<file path="config.mk">
export PLATFORM = asap7
export DESIGN_NAME = serial_addsub
export DESIGN_NICKNAME = d
export VERILOG_FILES = /design/src/rtl/serial_addsub.sv
export SDC_FILE = /design/constraint.sdc
export NUM_CORES = 1
export LEC_CHECK = 0
export ABC_AREA = 1
export BUFFER_PORTS_ARGS = -buffer_cell BUFx2_ASAP7_75t_R
export CORE_MARGIN = 1
export CORE_UTILIZATION = 45
export CORNER = TC
export DETAILED_ROUTE_END_ITERATION = 7
export PLACE_DENSITY_LB_ADDON = 0.3
export SETUP_SLACK_MARGIN = 40.0
export SYNTH_ARGS = -nofsm -noshare
export SYNTH_HDL_FRONTEND = slang
export SYNTH_SLANG_ARGS = --single-unit
</file>
<file path="constraint.sdc">
# times in ps, capacitances in fF
create_clock -name clk -period 230 [get_ports clk]
set_clock_uncertainty 10 [all_clocks]
set_input_delay 46 -clock clk [delete_from_list [all_inputs] [get_ports clk]]
set_output_delay 46 -clock clk [all_outputs]
set_load 0.5 [all_outputs]
</file>
<file path="src/rtl/serial_addsub.sv">
// Bit-serial adder/subtractor: one full-adder slice and a carry flip-flop process
// WIDTH-bit operands LSB first under a start/busy/done handshake.
module serial_addsub #(
    parameter int WIDTH = 8,
    parameter int CNT_W = $clog2(WIDTH + 1)
) (
    input  logic             clk,
    input  logic             rst,
    input  logic             start,
    input  logic             sub,
    input  logic [WIDTH-1:0] a,
    input  logic [WIDTH-1:0] b,
    input  logic             cy_in,
    output logic             busy,
    output logic             done,
    output logic [WIDTH-1:0] sum,
    output logic             cy_out,
    output logic             ovf
);

    typedef enum logic [1:0] {
        IDLE = 2'd0,
        RUN  = 2'd1,
        DONE = 2'd2
    } state_t;

    localparam logic [CNT_W-1:0] LAST_BIT = CNT_W'(WIDTH - 1);

    state_t             state_r;
    logic [WIDTH-1:0]   a_sh_r;
    logic [WIDTH-1:0]   b_sh_r;
    logic [WIDTH-1:0]   res_r;
    logic               carry_r;
    logic [CNT_W-1:0]   cnt_r;

    logic               bit_s;
    logic               carry_next_s;
    logic [WIDTH-1:0]   res_next_s;
    logic [WIDTH-1:0]   b_cap_s;
    logic               carry_cap_s;

    function automatic logic majority(input logic x, input logic y, input logic z);
        return (x & y) | (x & z) | (y & z);
    endfunction

    // Full-adder slice plus the operand transform applied at capture (subtract = add ~b with inverted borrow)
    always_comb begin
        bit_s        = a_sh_r[0] ^ b_sh_r[0] ^ carry_r;
        carry_next_s = majority(a_sh_r[0], b_sh_r[0], carry_r);
        res_next_s   = {bit_s, res_r[WIDTH-1:1]};
        b_cap_s      = sub ? ~b : b;
        carry_cap_s  = sub ? ~cy_in : cy_in;
    end

    // Control FSM, serial datapath and registered result outputs
    always_ff @(posedge clk or posedge rst) begin
        if (rst) begin
            state_r <= IDLE;
            a_sh_r  <= '0;
            b_sh_r  <= '0;
            res_r   <= '0;
            carry_r <= 1'b0;
            cnt_r   <= '0;
            busy    <= 1'b0;
            done    <= 1'b0;
            sum     <= '0;
            cy_out  <= 1'b0;
            ovf     <= 1'b0;
        end else begin
            case (state_r)
                IDLE: begin
                    done <= 1'b0;
                    if (start) begin
                        a_sh_r  <= a;
                        b_sh_r  <= b_cap_s;
                        carry_r <= carry_cap_s;
                        cnt_r   <= '0;
                        res_r   <= '0;
                        busy    <= 1'b1;
                        state_r <= RUN;
                    end else begin
                        busy    <= 1'b0;
                        state_r <= IDLE;
                    end
                end
                RUN: begin
                    a_sh_r  <= {1'b0, a_sh_r[WIDTH-1:1]};
                    b_sh_r  <= {1'b0, b_sh_r[WIDTH-1:1]};
                    res_r   <= res_next_s;
                    carry_r <= carry_next_s;
                    if (cnt_r == LAST_BIT) begin
                        // carry_r is the carry into the MSB stage on this cycle
                        sum     <= res_next_s;
                        cy_out  <= carry_next_s;
                        ovf     <= carry_r ^ carry_next_s;
                        busy    <= 1'b0;
                        done    <= 1'b1;
                        state_r <= DONE;
                    end else begin
                        cnt_r   <= cnt_r + CNT_W'(1);
                        busy    <= 1'b1;
                        done    <= 1'b0;
                        state_r <= RUN;
                    end
                end
                DONE: begin
                    done <= 1'b0;
                    if (start) begin
                        a_sh_r  <= a;
                        b_sh_r  <= b_cap_s;
                        carry_r <= carry_cap_s;
                        cnt_r   <= '0;
                        res_r   <= '0;
                        busy    <= 1'b1;
                        state_r <= RUN;
                    end else begin
                        busy    <= 1'b0;
                        state_r <= IDLE;
                    end
                end
                default: begin
                    busy    <= 1'b0;
                    done    <= 1'b0;
                    state_r <= IDLE;
                end
            endcase
        end
    end

endmodule

</file>
* Word-level counts from Yosys, hierarchy flattened
Index checks and enable logic that the tools add are counted.
** Operators by class
- Add/subtract/negate cells :: 1
- Equality and inequality tests :: 5
- Multiplexer cells :: 21
- Bitwise operators :: 10
- Reduce and logical (&&, ||, !) cells :: 6
** Operators with widths (number)
- $pmux W8 S2 :: 3
- $mux W8 :: 4
- $mux W4 :: 2
- $not A8 Y8 :: 1
- $pmux W4 S2 :: 1
- $mux W1 :: 7
- $add A4 B1 Y4 const B :: 1
- $eq A4 B3 Y1 const B :: 1
- $pmux W1 S2 :: 2
- $pmux W2 S2 :: 1
- $reduce_and A2 Y1 :: 2
- $and A1 B1 Y1 :: 3
- $reduce_and A3 Y1 :: 1
- $xor A1 B1 Y1 :: 3
- $eq A2 B1 Y1 const B :: 1
- $eq A2 B2 Y1 const B :: 1
- $logic_not A2 Y1 :: 1
- $mux W2 :: 1
- $ne A2 B1 Y1 const B :: 1
- $ne A2 B2 Y1 const B :: 1
- $or A1 B1 Y1 :: 2
- $reduce_bool A2 Y1 :: 1
- $reduce_or A2 Y1 :: 1
- $not A1 Y1 :: 1
** Word-level totals
- Bits in registers :: 43
- Input bits :: 21
- Output and inout port bits :: 12
- Word-level logic and storage cells :: 54

* Logic depth before layout (Yosys ltp)
Gate-level depths: netlist of the first run.
- Depth after elaboration :: 4
- Mapped depth :: 6
- Mapped depth without buffers :: 6

* Worst setup path before layout of the first run
No wires, ideal clock.
- Path kind :: register -> register
- Start :: register state_r[0]
- End :: register b_sh_r[0]
- Setup time :: 27.5 ps
- Data arrival time :: 220.1 ps
- Required time :: 192.5 ps
- Setup slack :: -27.7 ps
- Cell stages (with the launch flop) :: 7
- Path buffers :: 1
- Period minus slack after synthesis :: 257.7 ps
- Path through :: DFFASRHQNx1 NAND2x2 INVx5 NOR2x2 BUFx6f NAND2x2 NAND3x2
** On the way
- Longest elaborated chain between the ends :: 4
- Elaborated cells between the ends (all ways) :: 8
- Classes of those cells :: eq/ne: 3; mux: 1; reduce/logical: 4
** Ends and longest elaborated chain
- start: declaration :: RTL line 29 : state_t state_r;
- start signal: assignment :: RTL line 58 : state_r <= IDLE;
- start signal: assignment :: RTL line 80 : state_r <= RUN;
- start signal: assignment :: RTL line 83 : state_r <= IDLE;
- $eq A2 B2 Y1 or $logic_not A2 Y1 (tied branches) :: RTL line 70 : case (state_r)
- $reduce_or A2 Y1 (no source line)
- $ne A2 B1 Y1 (no source line) or $reduce_bool A2 Y1 (tied branches)
- $reduce_and A2 Y1 (no source line)
- end signal: assignment :: RTL line 75 : b_sh_r <= b_cap_s;
- end signal: assignment :: RTL line 88 : b_sh_r <= {1'b0, b_sh_r[WIDTH-1:1]};
- end signal: assignment :: RTL line 110 : b_sh_r <= b_cap_s;
- end: declaration :: RTL line 31 : logic [WIDTH-1:0] b_sh_r;
Several ways; a longest one is shown, not always the timed one.
A chain may end at the register's enable or synchronous reset.

* Worst setup path after layout of the first run
- Start :: register state_r[0]
- End :: register sum[7]
** On the way
- Longest elaborated chain between the ends :: 2
** Ends and longest elaborated chain
- $eq A2 B1 Y1 :: RTL line 70
- $reduce_and A2 Y1 (no source line)
- end signal: assignment :: RTL line 93 : sum <= res_next_s;
- end: declaration :: RTL line 16 : output logic [WIDTH-1:0] sum,
Every way passes these cells.

==> results of run 1 <==
-- synthesized netlist by cell type, types with 3 or more instances --
cell type / n
BUFx2: 4
XOR2x2: 10
DFFASRHQNx1: 40
NAND2x1: 49
AO21x1: 11
AOI22x1: 7
INVx1: 42
NAND3x1: 10
AOI21x1: 3
OAI21x1: 9
AO22x2: 9
NOR2x1: 4
-- repair_timing --
action                                  4_1_cts  5_1_grt
endpoints found under the setup margin       51       52
endpoints found under the hold margin         8        0
hold buffers                                  8        0
gates resized for setup                      26        8
pin swaps                                     5       10
setup buffers                                10        4
gates cloned                                  2        0
-- power groups by stage --
| stage | Clock (uW) | Combinational, uW | Sequential (uW) |
|---|---|---|---|
| floorplan | 0 | 465 | 371 |
| global placement | 0 | 580 | 370 |
| detailed placement | 0 | 583 | 372 |
| CTS | 115 | 663 | 362 |
| global route | 120 | 718 | 366 |
| finish | 114 | 681 | 361 |
-- layout make-up --
cell class                      count  share of cell area
Inverter                           45             0.05058
Tap cell                           60             0.04101
Tie cell                           40             0.04101
Multi-Input combinational cell    122              0.3445
Timing Repair Buffer               71              0.1507
Clock inverter                      1            0.001709
Clock buffer                        7             0.01504
Sequential cell                    40              0.3554
-- kinds of logic after synthesis --
group,Yosys count,synth area share
AND/OR/NAND/NOR,71,0.2307
buffers and inverters,52,0.08664
AO/OA/AOI/OAI,40,0.1505
flip-flops,40,0.4742
XOR/XNOR,10,0.05016
adder cells (fa/ha/maj),1,0.006384
other,1,0.001368
-- flip-flops by register name, summed over array words and instances, names as in the netlist --
register / count
carry_r: 1
cnt_r: 4
ovf: 1
state_r: 1
a_sh_r: 8
cy_out: 1
done: 1
res_r: 7
b_sh_r: 8
sum: 8
-- metrics by stage --
| stage | area (sq um) | cells | hold slack [ps] | util |
|---|---|---|---|---|
| 2_1_floorplan | 33.77 | 254 | 39.99 | - |
| 3_3_place_gp | 38.71 | 354 | 46.50 | 0.5710 |
| 3_5_place_dp | 38.71 | 354 | 46.94 | 0.5710 |
| 4_1_cts | 42.05 | 382 | 8.198 | 0.6202 |
| 5_1_grt | 42.66 | 386 | 7.461 | 0.6292 |
| 6_report | 42.66 | 386 | 8.009 | 0.6292 |
-- metal layers --
metal | GRT usage | wire length, um | up-vias
M7 | 0 | 0 | -
M6 | 0 | 0 | 0
M5 | 0.01691 | 15 | 0
M4 | 0.02661 | 44 | 19
M3 | 0.1284 | 264 | 86
M2 | 0.1289 | 195 | 1162
M1 | - | - | 839
-- worst max-delay path by stage --
| stage | from | to | slack (ps) | cells after the start |
|---|---|---|---|---|
| final | state_r[0]$_DFF_PP0_ | sum[7]$_DFFE_PP0P_ | 2 | 6 |
| after global routing | state_r[0]$_DFF_PP0_ | b_sh_r[5]$_DFFE_PP0P_ | -4 | 7 |
| after CTS | state_r[0]$_DFF_PP0_ | sum[0]$_DFFE_PP0P_ | 4 | 6 |
| after detailed placement | state_r[0]$_DFF_PP0_ | b_sh_r[4]$_DFFE_PP0P_ | -3 | 6 |
| after global placement | state_r[0]$_DFF_PP0_ | b_sh_r[5]$_DFFE_PP0P_ | 1 | 6 |
| after floorplan | state_r[0]$_DFF_PP0_ | b_sh_r[0]$_DFFE_PP0P_ | -26 | 6 |
-- critical path, delay by kind of cell (launching register included) --
family / cells / cell delay, ps
buf+inv: 2 / 48
flops: 1 / 72
simple gates: 4 / 76
==> results.sh, run 1 <==
export IMPL_synth_area_per_cell_sq_um=0.1487
export IMPL_worstSetupEndpointType="flip-flop"
export IMPL_fill_cells=377
export IMPL_pwr_share_seq=0.312
export IMPL_start_util=0.4716
export IMPL_finalWorstSetupSlack_ps=2.273
export IMPL_synthCells=215
export IMPL_cts_sinks=40
export IMPL_clk_pin_slew_worst_paths_ps=40
export IMPL_antennaDiodeCount=0
export IMPL_clock_root_buffer="BUFx2"
export IMPL_vias_per_cell=5.456
export IMPL_ys_types=25
export IMPL_timing_final_crit_share=0.9901
export IMPL_power_switching_share=0.4134
export IMPL_synth_seq_cells=40
export IMPL_drtAntennaViolNets=0
export IMPL_reg2reg_from="state_r[0]$_DFF_PP0_"
export IMPL_area_growth_pct=33.42
export IMPL_max_slew_margin_rel=0.6191
export IMPL_min_from="a[3]"
export IMPL_cp_slowest_cell="DFFASRHQNx1"
export IMPL_netlist_top_cells_area="DFFASRHQNx1 47%, NAND2x1 13%, INVx1 5.7%"
export IMPL_r2r_end="sum[7]$_DFFE_PP0P_"
export IMPL_synthArstFlopShare=1.000
export IMPL_hp_class="primary input to flip-flop"
export IMPL_yosysWarningCount=1
export IMPL_path_cells="BUFx6f, NOR2x2, AND3x4, BUFx12f, NAND2x2, NAND2x1"
export IMPL_wirelength_um=519
export IMPL_whs_path_depth=4
export IMPL_dp_hpwl_um=366.9
export IMPL_multi_input_area_sq_um=14.70
export IMPL_final_nets=347
export IMPL_num_vias=2106
export IMPL_drive_gt1_frac=0.3681
export IMPL_ys_seq_area_frac=0.4742
export IMPL_critPathArrivalTime_ps=254
export IMPL_status="completed"
export IMPL_crit_path_max_incr_delay_ps=72
export IMPL_drc=0
export IMPL_finalPower_uw=1156
export IMPL_grt_ovfl_total=0
export IMPL_cts_tree="done"
export IMPL_clkPwrFrac=0.098
export IMPL_rows=30
export IMPL_p_switching_uw=477.8
export IMPL_finalSetupViolCount=0
export IMPL_io_pins=33
export IMPL_r2r_worst_path_cells=6
export IMPL_drv_cap=0
export IMPL_path_class="flip-flop to flip-flop"
export IMPL_place_congestion=0.5305
export IMPL_p_comb_frac=0.590
export IMPL_grt_usage=0.06175
export IMPL_cp_start_kind="flip-flop"
export IMPL_fmax_mhz=4391
export IMPL_io_buffer_count=32
export IMPL_grt_setup_unrepaired="true"
export IMPL_post_drt_wl_per_cell_um=1.345
export IMPL_post_synth_top_area_fraction=0.4742
export IMPL_synth_ff_type="DFFASRHQNx1"
export IMPL_hold_violations=0
export IMPL_p_leak_uw=0.02922
export IMPL_cts_buffers=5
export IMPL_synth_top_area_cell="DFFASRHQNx1"
export IMPL_dieWidth_um=10.43
export IMPL_drt_initial_drc_count=51
export IMPL_fin_setup_tns_ps=0
export IMPL_clk_latency_ps=54
export IMPL_slew_violations=0
export IMPL_peakVddDrop_v=0.006826
export IMPL_cp_max_fo=5
export IMPL_seq_area_sq_um=15.16
export IMPL_holdPathEnd="a_sh_r[3]$_DFFE_PP0P_"
export IMPL_grt_pass1_vias=2079
export IMPL_ff2ff_setup_slack_ps=2
export IMPL_core_sq_um=67.80
export IMPL_cts_max_level=2
export IMPL_post_synth_instance_area_sq_um=31.97
export IMPL_die_y_um=10.43
export IMPL_cp_required_ps=257
export IMPL_drtPass1Iterations=4
export IMPL_period_minus_slack_ps=227.7
export IMPL_final_cell_mix="40 x NAND2x1, 40 x INVx1, 40 x DFFASRHQNx1, 40 x TIEHIx1, 35 x BUFx2"
export IMPL_worst_pin_slew_ps=121.9
export IMPL_cts_buffer_depth=2
export IMPL_grt_max_degree=41
export IMPL_dieArea_sq_um=108.8
export IMPL_powerDensity_nw_per_um2=27090
export IMPL_preCtsSetupSlack_ps=-3.472
export IMPL_grt_pass1_wl_um=875
export IMPL_internal_power_uw=677.9
(Power assumes the default switching activity.)
==> run 2, diff against run 1 <==
ABC_AREA = default   (was 1)
HOLD_SLACK_MARGIN = 10.0   (was default)
PLACE_DENSITY = 0.74   (was default)
PLACE_DENSITY_LB_ADDON = default   (was 0.3)
==> results.sh, run 2 <==
export IMPL_yosysWarningCount=1
export IMPL_final_cell_mix="47 x BUFx3, 40 x DFFASRHQNx1, 40 x TIEHIx1"
export IMPL_dp_hpwl_um=363
export IMPL_layout_commonest_cell="BUFx3"
export IMPL_synth_most_common_cell="DFFASRHQNx1"
export IMPL_clock_root_buffer="BUFx2"
export IMPL_cts_buffers=5
export IMPL_r2r_worst_path_cells=4
export IMPL_path_class="flip-flop to primary output"
export IMPL_dieArea_sq_um=101.4
export IMPL_worstSetupEndpointType="primary output"
export IMPL_synthSimpleGateAreaFrac=0.1034
export IMPL_finalWorstSetupSlack_ps=1.064
export IMPL_hp_class="primary input to flip-flop"
export IMPL_cp_start_kind="flip-flop"
export IMPL_cts_tree="done"
export IMPL_grt_usage=0.07437
export IMPL_internal_power_uw=814.1
export IMPL_p_switching_uw=447.3
export IMPL_cp_max_fo=2
export IMPL_status="completed"
export IMPL_drtPass1Iterations=4
export IMPL_grt_ovfl_total=0
export IMPL_peakVddDrop_v=0.007557
export IMPL_cts_max_level=2
export IMPL_synthArstFlopShare=1.000
export IMPL_synth_area_per_cell_sq_um=0.1576
export IMPL_die_y_um=10.07
export IMPL_ys_types=27
export IMPL_start_util=0.4685
export IMPL_p_leak_uw=0.02968
export IMPL_drive_gt1_frac=0.4150
export IMPL_finalSetupViolCount=0
export IMPL_drc=0
export IMPL_final_nets=327
export IMPL_preCtsSetupSlack_ps=1.917
export IMPL_ff2ff_setup_slack_ps=5
export IMPL_critPathArrivalTime_ps=173
export IMPL_synth_ff_type="DFFASRHQNx1"
export IMPL_clk_latency_ps=54
export IMPL_hold_violations=0
export IMPL_drt_initial_drc_count=77
export IMPL_finalNonFillerCells=364
export IMPL_io_buffer_count=32
export IMPL_fill_cells=302
export IMPL_post_synth_top_area_fraction=0.5172
export IMPL_grt_max_degree=41
export IMPL_grt_pass1_vias=2096
export IMPL_antennaDiodeCount=0
export IMPL_synth_comb_area_leader="compound AO/OA/AOI/OAI gates"
export IMPL_synth_xor_area_frac=0.06017
export IMPL_reg_largest_list="a_sh_r (8), b_sh_r (8), sum (8)"
export IMPL_synth_common_cells="40 x DFFASRHQNx1, 34 x INVx1, 12 x AO21x1, 12 x BUFx2"
export IMPL_worst_pin_slew_ps=122.4
export IMPL_max_slew_margin_rel=0.6175
export IMPL_drtAntennaViolNets=0
export IMPL_synth_seq_cells=40
export IMPL_place_congestion=0.5438
export IMPL_p_comb_frac=0.582
export IMPL_dp_cells=315
export IMPL_clkPwrFrac=0.110
export IMPL_ys_seq_area_frac=0.5172
export IMPL_wirelength_um=603
export IMPL_area_growth_pct=42.77
export IMPL_timing_final_crit_share=0.9954
export IMPL_dieWidth_um=10.07
export IMPL_powerDensity_nw_per_um2=30140
export IMPL_core_sq_um=62.58
export IMPL_io_pins=33
export IMPL_slew_violations=0
export IMPL_rows=29
export IMPL_post_synth_instance_area_sq_um=29.32
export IMPL_synth_adder_area_share=0.006962
export IMPL_synth_compound_area_frac=0.2133
export IMPL_clk_pin_slew_worst_paths_ps=34
export IMPL_fmax_mhz=4368
export IMPL_synth_top_area_cell="DFFASRHQNx1"
export IMPL_cts_buffer_depth=2
export IMPL_drv_cap=0
export IMPL_synthCells=186
export IMPL_power_switching_share=0.3546
export IMPL_cts_sinks=40
export IMPL_whs_path_depth=3
export IMPL_cp_required_ps=174
export IMPL_num_vias=2284
export IMPL_post_drt_wl_per_cell_um=1.657
export IMPL_grt_pass1_wl_um=957
export IMPL_grt_setup_unrepaired="true"
export IMPL_pwr_share_seq=0.308
export IMPL_period_minus_slack_ps=228.9
export IMPL_vias_per_cell=6.275
export IMPL_netlist_top_cells_area="DFFASRHQNx1 52%, INVx1 5.1%, XOR2x2 4.9%"
[run 2: through the flow]
step                area, sq um  TNS [ps]  power [uW]  utilization  hold WS [ps]
finish                    41.86         0        1261       0.6689         14.03
global route              41.86    -6.259        1302       0.6689         11.31
detailed placement        35.40         0       906.4       0.5657         48.03
global placement          35.40         0       899.1       0.5657         47.84
CTS                       40.87         0        1221       0.6531         12.35
floorplan                 31.42    -5.150       818.1            -         44.51
[run 2: final cells by class]
cell class                 instances  area [sq um]  share of cell area
inverter                          34         1.575             0.03762
tie                               40         1.750             0.04180
multi-input combinational         98         12.48              0.2982
timing repair buffer              86         8.252              0.1971
tap                               58         1.691             0.04040
clock buffer                       8        0.9477             0.02264
sequential                        40         15.16              0.3622
[run 2: path summary, 6_finish.rpt]
check	end	startpoint
max	busy	state_r[0]$_DFF_PP0_
min	a_sh_r[0]$_DFFE_PP0P_	a[0]
max reg2reg	sum[6]$_DFFE_PP0P_	state_r[0]$_DFF_PP0_
min reg2reg	res_r[2]$_DFFE_PP0P_	res_r[3]$_DFFE_PP0P_
max in group asynchronous	done$_DFF_PP0_	rst
min in group asynchronous	b_sh_r[3]$_DFFE_PP0P_	rst
[run 2: logic make-up (layout without fill, tap and decap cells)]
| kind of cell | count (synthesis) | after routing |
|---|---|---|
| AO/OA/AOI/OAI | 53 | 55 |
| XOR/XNOR | 11 | 11 |
| adder cells (fa/ha/maj) | 1 | 1 |
| buffers and inverters | 50 | 128 |
| flip-flops | 40 | 40 |
| other | 1 | 40 |
| AND/OR/NAND/NOR | 30 | 31 |
[run 2: power groups by stage]
stage / clock, uW / combinational [uW] / sequential, uW
detailed placement: 0 / 500 / 406
CTS: 139 / 694 / 388
floorplan: 0 / 418 / 400
global placement: 0 / 495 / 404
finish: 139 / 735 / 388
global route: 146 / 764 / 392
[run 2: repair_timing]
action,CTS,global route
pin swaps,13,18
setup endpoints to repair,52,52
cloned,7,0
hold buffers,1,3
gates resized for setup,42,2
hold endpoints to repair,1,3
setup buffers,22,8
[run 2: layer usage]
| metal | up-vias | track usage | routed length [um] |
|---|---|---|---|
| M1 | 850 | - | - |
| M2 | 1260 | 0.1649 | 208 |
| M3 | 157 | 0.1513 | 308 |
| M4 | 17 | 0.02676 | 71 |
| M5 | 0 | 0.01986 | 14 |
| M6 | 0 | 0 | 0 |
| M7 | - | 0 | 0 |
[run 2: worst max-delay path, stage by stage (launching register included)]
cell and delay, ps:
DFFASRHQNx1 71, INVx2 16, BUFx6f 19, BUFx6f 14
==> run 3, diff against run 2 <==
CELL_PAD_IN_SITES_DETAIL_PLACEMENT = 0   (was default)
CELL_PAD_IN_SITES_GLOBAL_PLACEMENT = 1   (was default)
CORE_UTILIZATION = 42   (was 45)
PLACE_DENSITY = 0.82   (was 0.74)
==> results.sh, run 3 (same netlist as run 2, synthesis figures left out) <==
export IMPL_die_y_um=10.36
export IMPL_worst_pin_slew_ps=124.0
export IMPL_dieArea_sq_um=107.2
export IMPL_min_from="a[0]"
export IMPL_powerDensity_nw_per_um2=29180
export IMPL_r2r_end="b_sh_r[3]$_DFFE_PP0P_"
export IMPL_cts_max_level=2
export IMPL_holdPathEnd="a_sh_r[0]$_DFFE_PP0P_"
export IMPL_clk_pin_slew_worst_paths_ps=37
export IMPL_drtPass1Iterations=3
export IMPL_worstSetupEndpointType="flip-flop"
export IMPL_cp_slowest_cell="DFFASRHQNx1"
export IMPL_cts_sinks=40
export IMPL_grt_usage=0.06473
export IMPL_drive_gt1_frac=0.4026
export IMPL_drtAntennaViolNets=0
export IMPL_period_minus_slack_ps=235.0
export IMPL_finalPower_uw=1190
export IMPL_reg2reg_from="state_r[0]$_DFF_PP0_"
export IMPL_rows=30
export IMPL_layout_commonest_cell="BUFx3"
export IMPL_whs_path_depth=3
export IMPL_p_leak_uw=0.02812
export IMPL_drc=0
export IMPL_clk_latency_ps=55
export IMPL_clock_root_buffer="BUFx2"
export IMPL_ff2ff_setup_slack_ps=-5
export IMPL_reg_largest_list="a_sh_r (8), b_sh_r (8), sum (8)"
export IMPL_finalSetupViolCount=12
export IMPL_peakVddDrop_v=0.008289
export IMPL_cp_start_kind="flip-flop"
export IMPL_post_drt_wl_per_cell_um=1.559
export IMPL_antennaDiodeCount=0
export IMPL_core_sq_um=67.36
export IMPL_place_congestion=0.5292
export IMPL_crit_path_max_incr_delay_ps=74
export IMPL_cp_num_buf_inv=3
export IMPL_cp_max_fo=7
export IMPL_hold_violations=0
export IMPL_dieWidth_um=10.36
export IMPL_cts_buffers=5
export IMPL_path_class="flip-flop to flip-flop"
export IMPL_max_slew_margin_rel=0.6125
export IMPL_slew_violations=0
export IMPL_cpMostUsedCell="BUFx6f"
export IMPL_cts_tree="done"
export IMPL_path_cells="BUFx3, BUFx6f, NAND2x2, OA21x2, BUFx6f, AO21x1"
export IMPL_io_pins=33
export IMPL_fmax_mhz=4254
export IMPL_finalWorstSetupSlack_ps=-5.046
export IMPL_grt_ovfl_total=0
export IMPL_crit_family="flip-flops"
export IMPL_timing_final_crit_share=1.022
export IMPL_num_vias=2196
export IMPL_critPathArrivalTime_ps=263
export IMPL_dp_hpwl_um=365.9
export IMPL_finalNonFillerCells=363
export IMPL_area_growth_pct=39.14
export IMPL_vias_per_cell=6.050
export IMPL_fill_cells=348
export IMPL_final_cell_mix="44 x BUFx3, 40 x DFFASRHQNx1, 40 x TIEHIx1"
export IMPL_grt_pass1_wl_um=910
export IMPL_final_nets=324
export IMPL_drv_cap=0
export IMPL_hp_class="primary input to flip-flop"
export IMPL_wirelength_um=566
export IMPL_grt_pass1_vias=1997
export IMPL_violations="negative setup slack"
export IMPL_start_util=0.4353
export IMPL_grt_max_degree=41
export IMPL_cts_buffer_depth=2
export IMPL_io_buffer_count=32
export IMPL_grt_setup_unrepaired="true"
export IMPL_r2r_worst_path_cells=6
export IMPL_dp_cells=316
export IMPL_status="finished, violations left"
export IMPL_cp_required_ps=258
export IMPL_drt_initial_drc_count=75
export IMPL_fin_setup_tns_ps=-33.66
-- run 3: final cells by class --
class	count	area, sq um	share of cell area
multi-input cells	95	11.87	0.2909
well taps	60	1.750	0.04289
flip-flops and latches	40	15.16	0.3717
repair buffers	86	8.121	0.1991
inverters	34	1.560	0.03824
clock inverters	3	0.2187	0.005361
clock buffers	5	0.3645	0.008935
tie cells	40	1.750	0.04289
-- run 3: tightest hold or removal path: stages --
cell     delay, ps
BUFx2           15
AND3x1          15
AO221x1         21
-- run 3: timing repair --
action | CTS | global route
setup endpoints to repair | 52 | 52
pin swaps | 18 | 6
setup buffers | 25 | 7
cloned | 2 | 0
endpoints found under the hold margin | 2 | 3
hold buffers | 2 | 3
resized for setup | 36 | 1
-- run 3: worst max path at each step --
| stage | startpoint | end | cells after the start |
|---|---|---|---|
| CTS | state_r[0]$_DFF_PP0_ | busy | 3 |
| floorplan | cnt_r[1]$_DFFE_PP0P_ | cy_out$_DFFE_PP0P_ | 4 |
| global placement | state_r[0]$_DFF_PP0_ | a_sh_r[0]$_DFFE_PP0P_ | 4 |
| global route | state_r[0]$_DFF_PP0_ | b_sh_r[3]$_DFFE_PP0P_ | 6 |
| finish | state_r[0]$_DFF_PP0_ | b_sh_r[3]$_DFFE_PP0P_ | 6 |
| detailed placement | state_r[0]$_DFF_PP0_ | a_sh_r[0]$_DFFE_PP0P_ | 4 |
-- run 3: routing by layer --
metal  vias up  wire length [um]  track usage
M2        1222               217       0.1463
M6           0                 0            0
M4          19                53      0.02269
M7           -                 0            0
M3         116               277       0.1279
M5           0                18      0.01973
M1         839                 -            -
-- run 3: through the flow --
stage / hold WS [ps] / utilization / setup slack (ps) / area (sq um)
final: 12.18 / 0.6056 / -5.046 / 40.79
after global routing: 10.33 / 0.6056 / -11.12 / 40.79
after CTS: 10.27 / 0.5924 / -3.914 / 39.91
after floorplan: 44.51 / - / -0.5723 / 31.42
after detailed placement: 47.31 / 0.5268 / 4.023 / 35.49
after global placement: 46.86 / 0.5268 / 5.387 / 35.49
-- run 3: power by group --
part | internal, uW | switching, uW
clock network | 27.7 | 70.3
registers | 334 | 54.3
logic | 397 | 307
total | 759 | 432
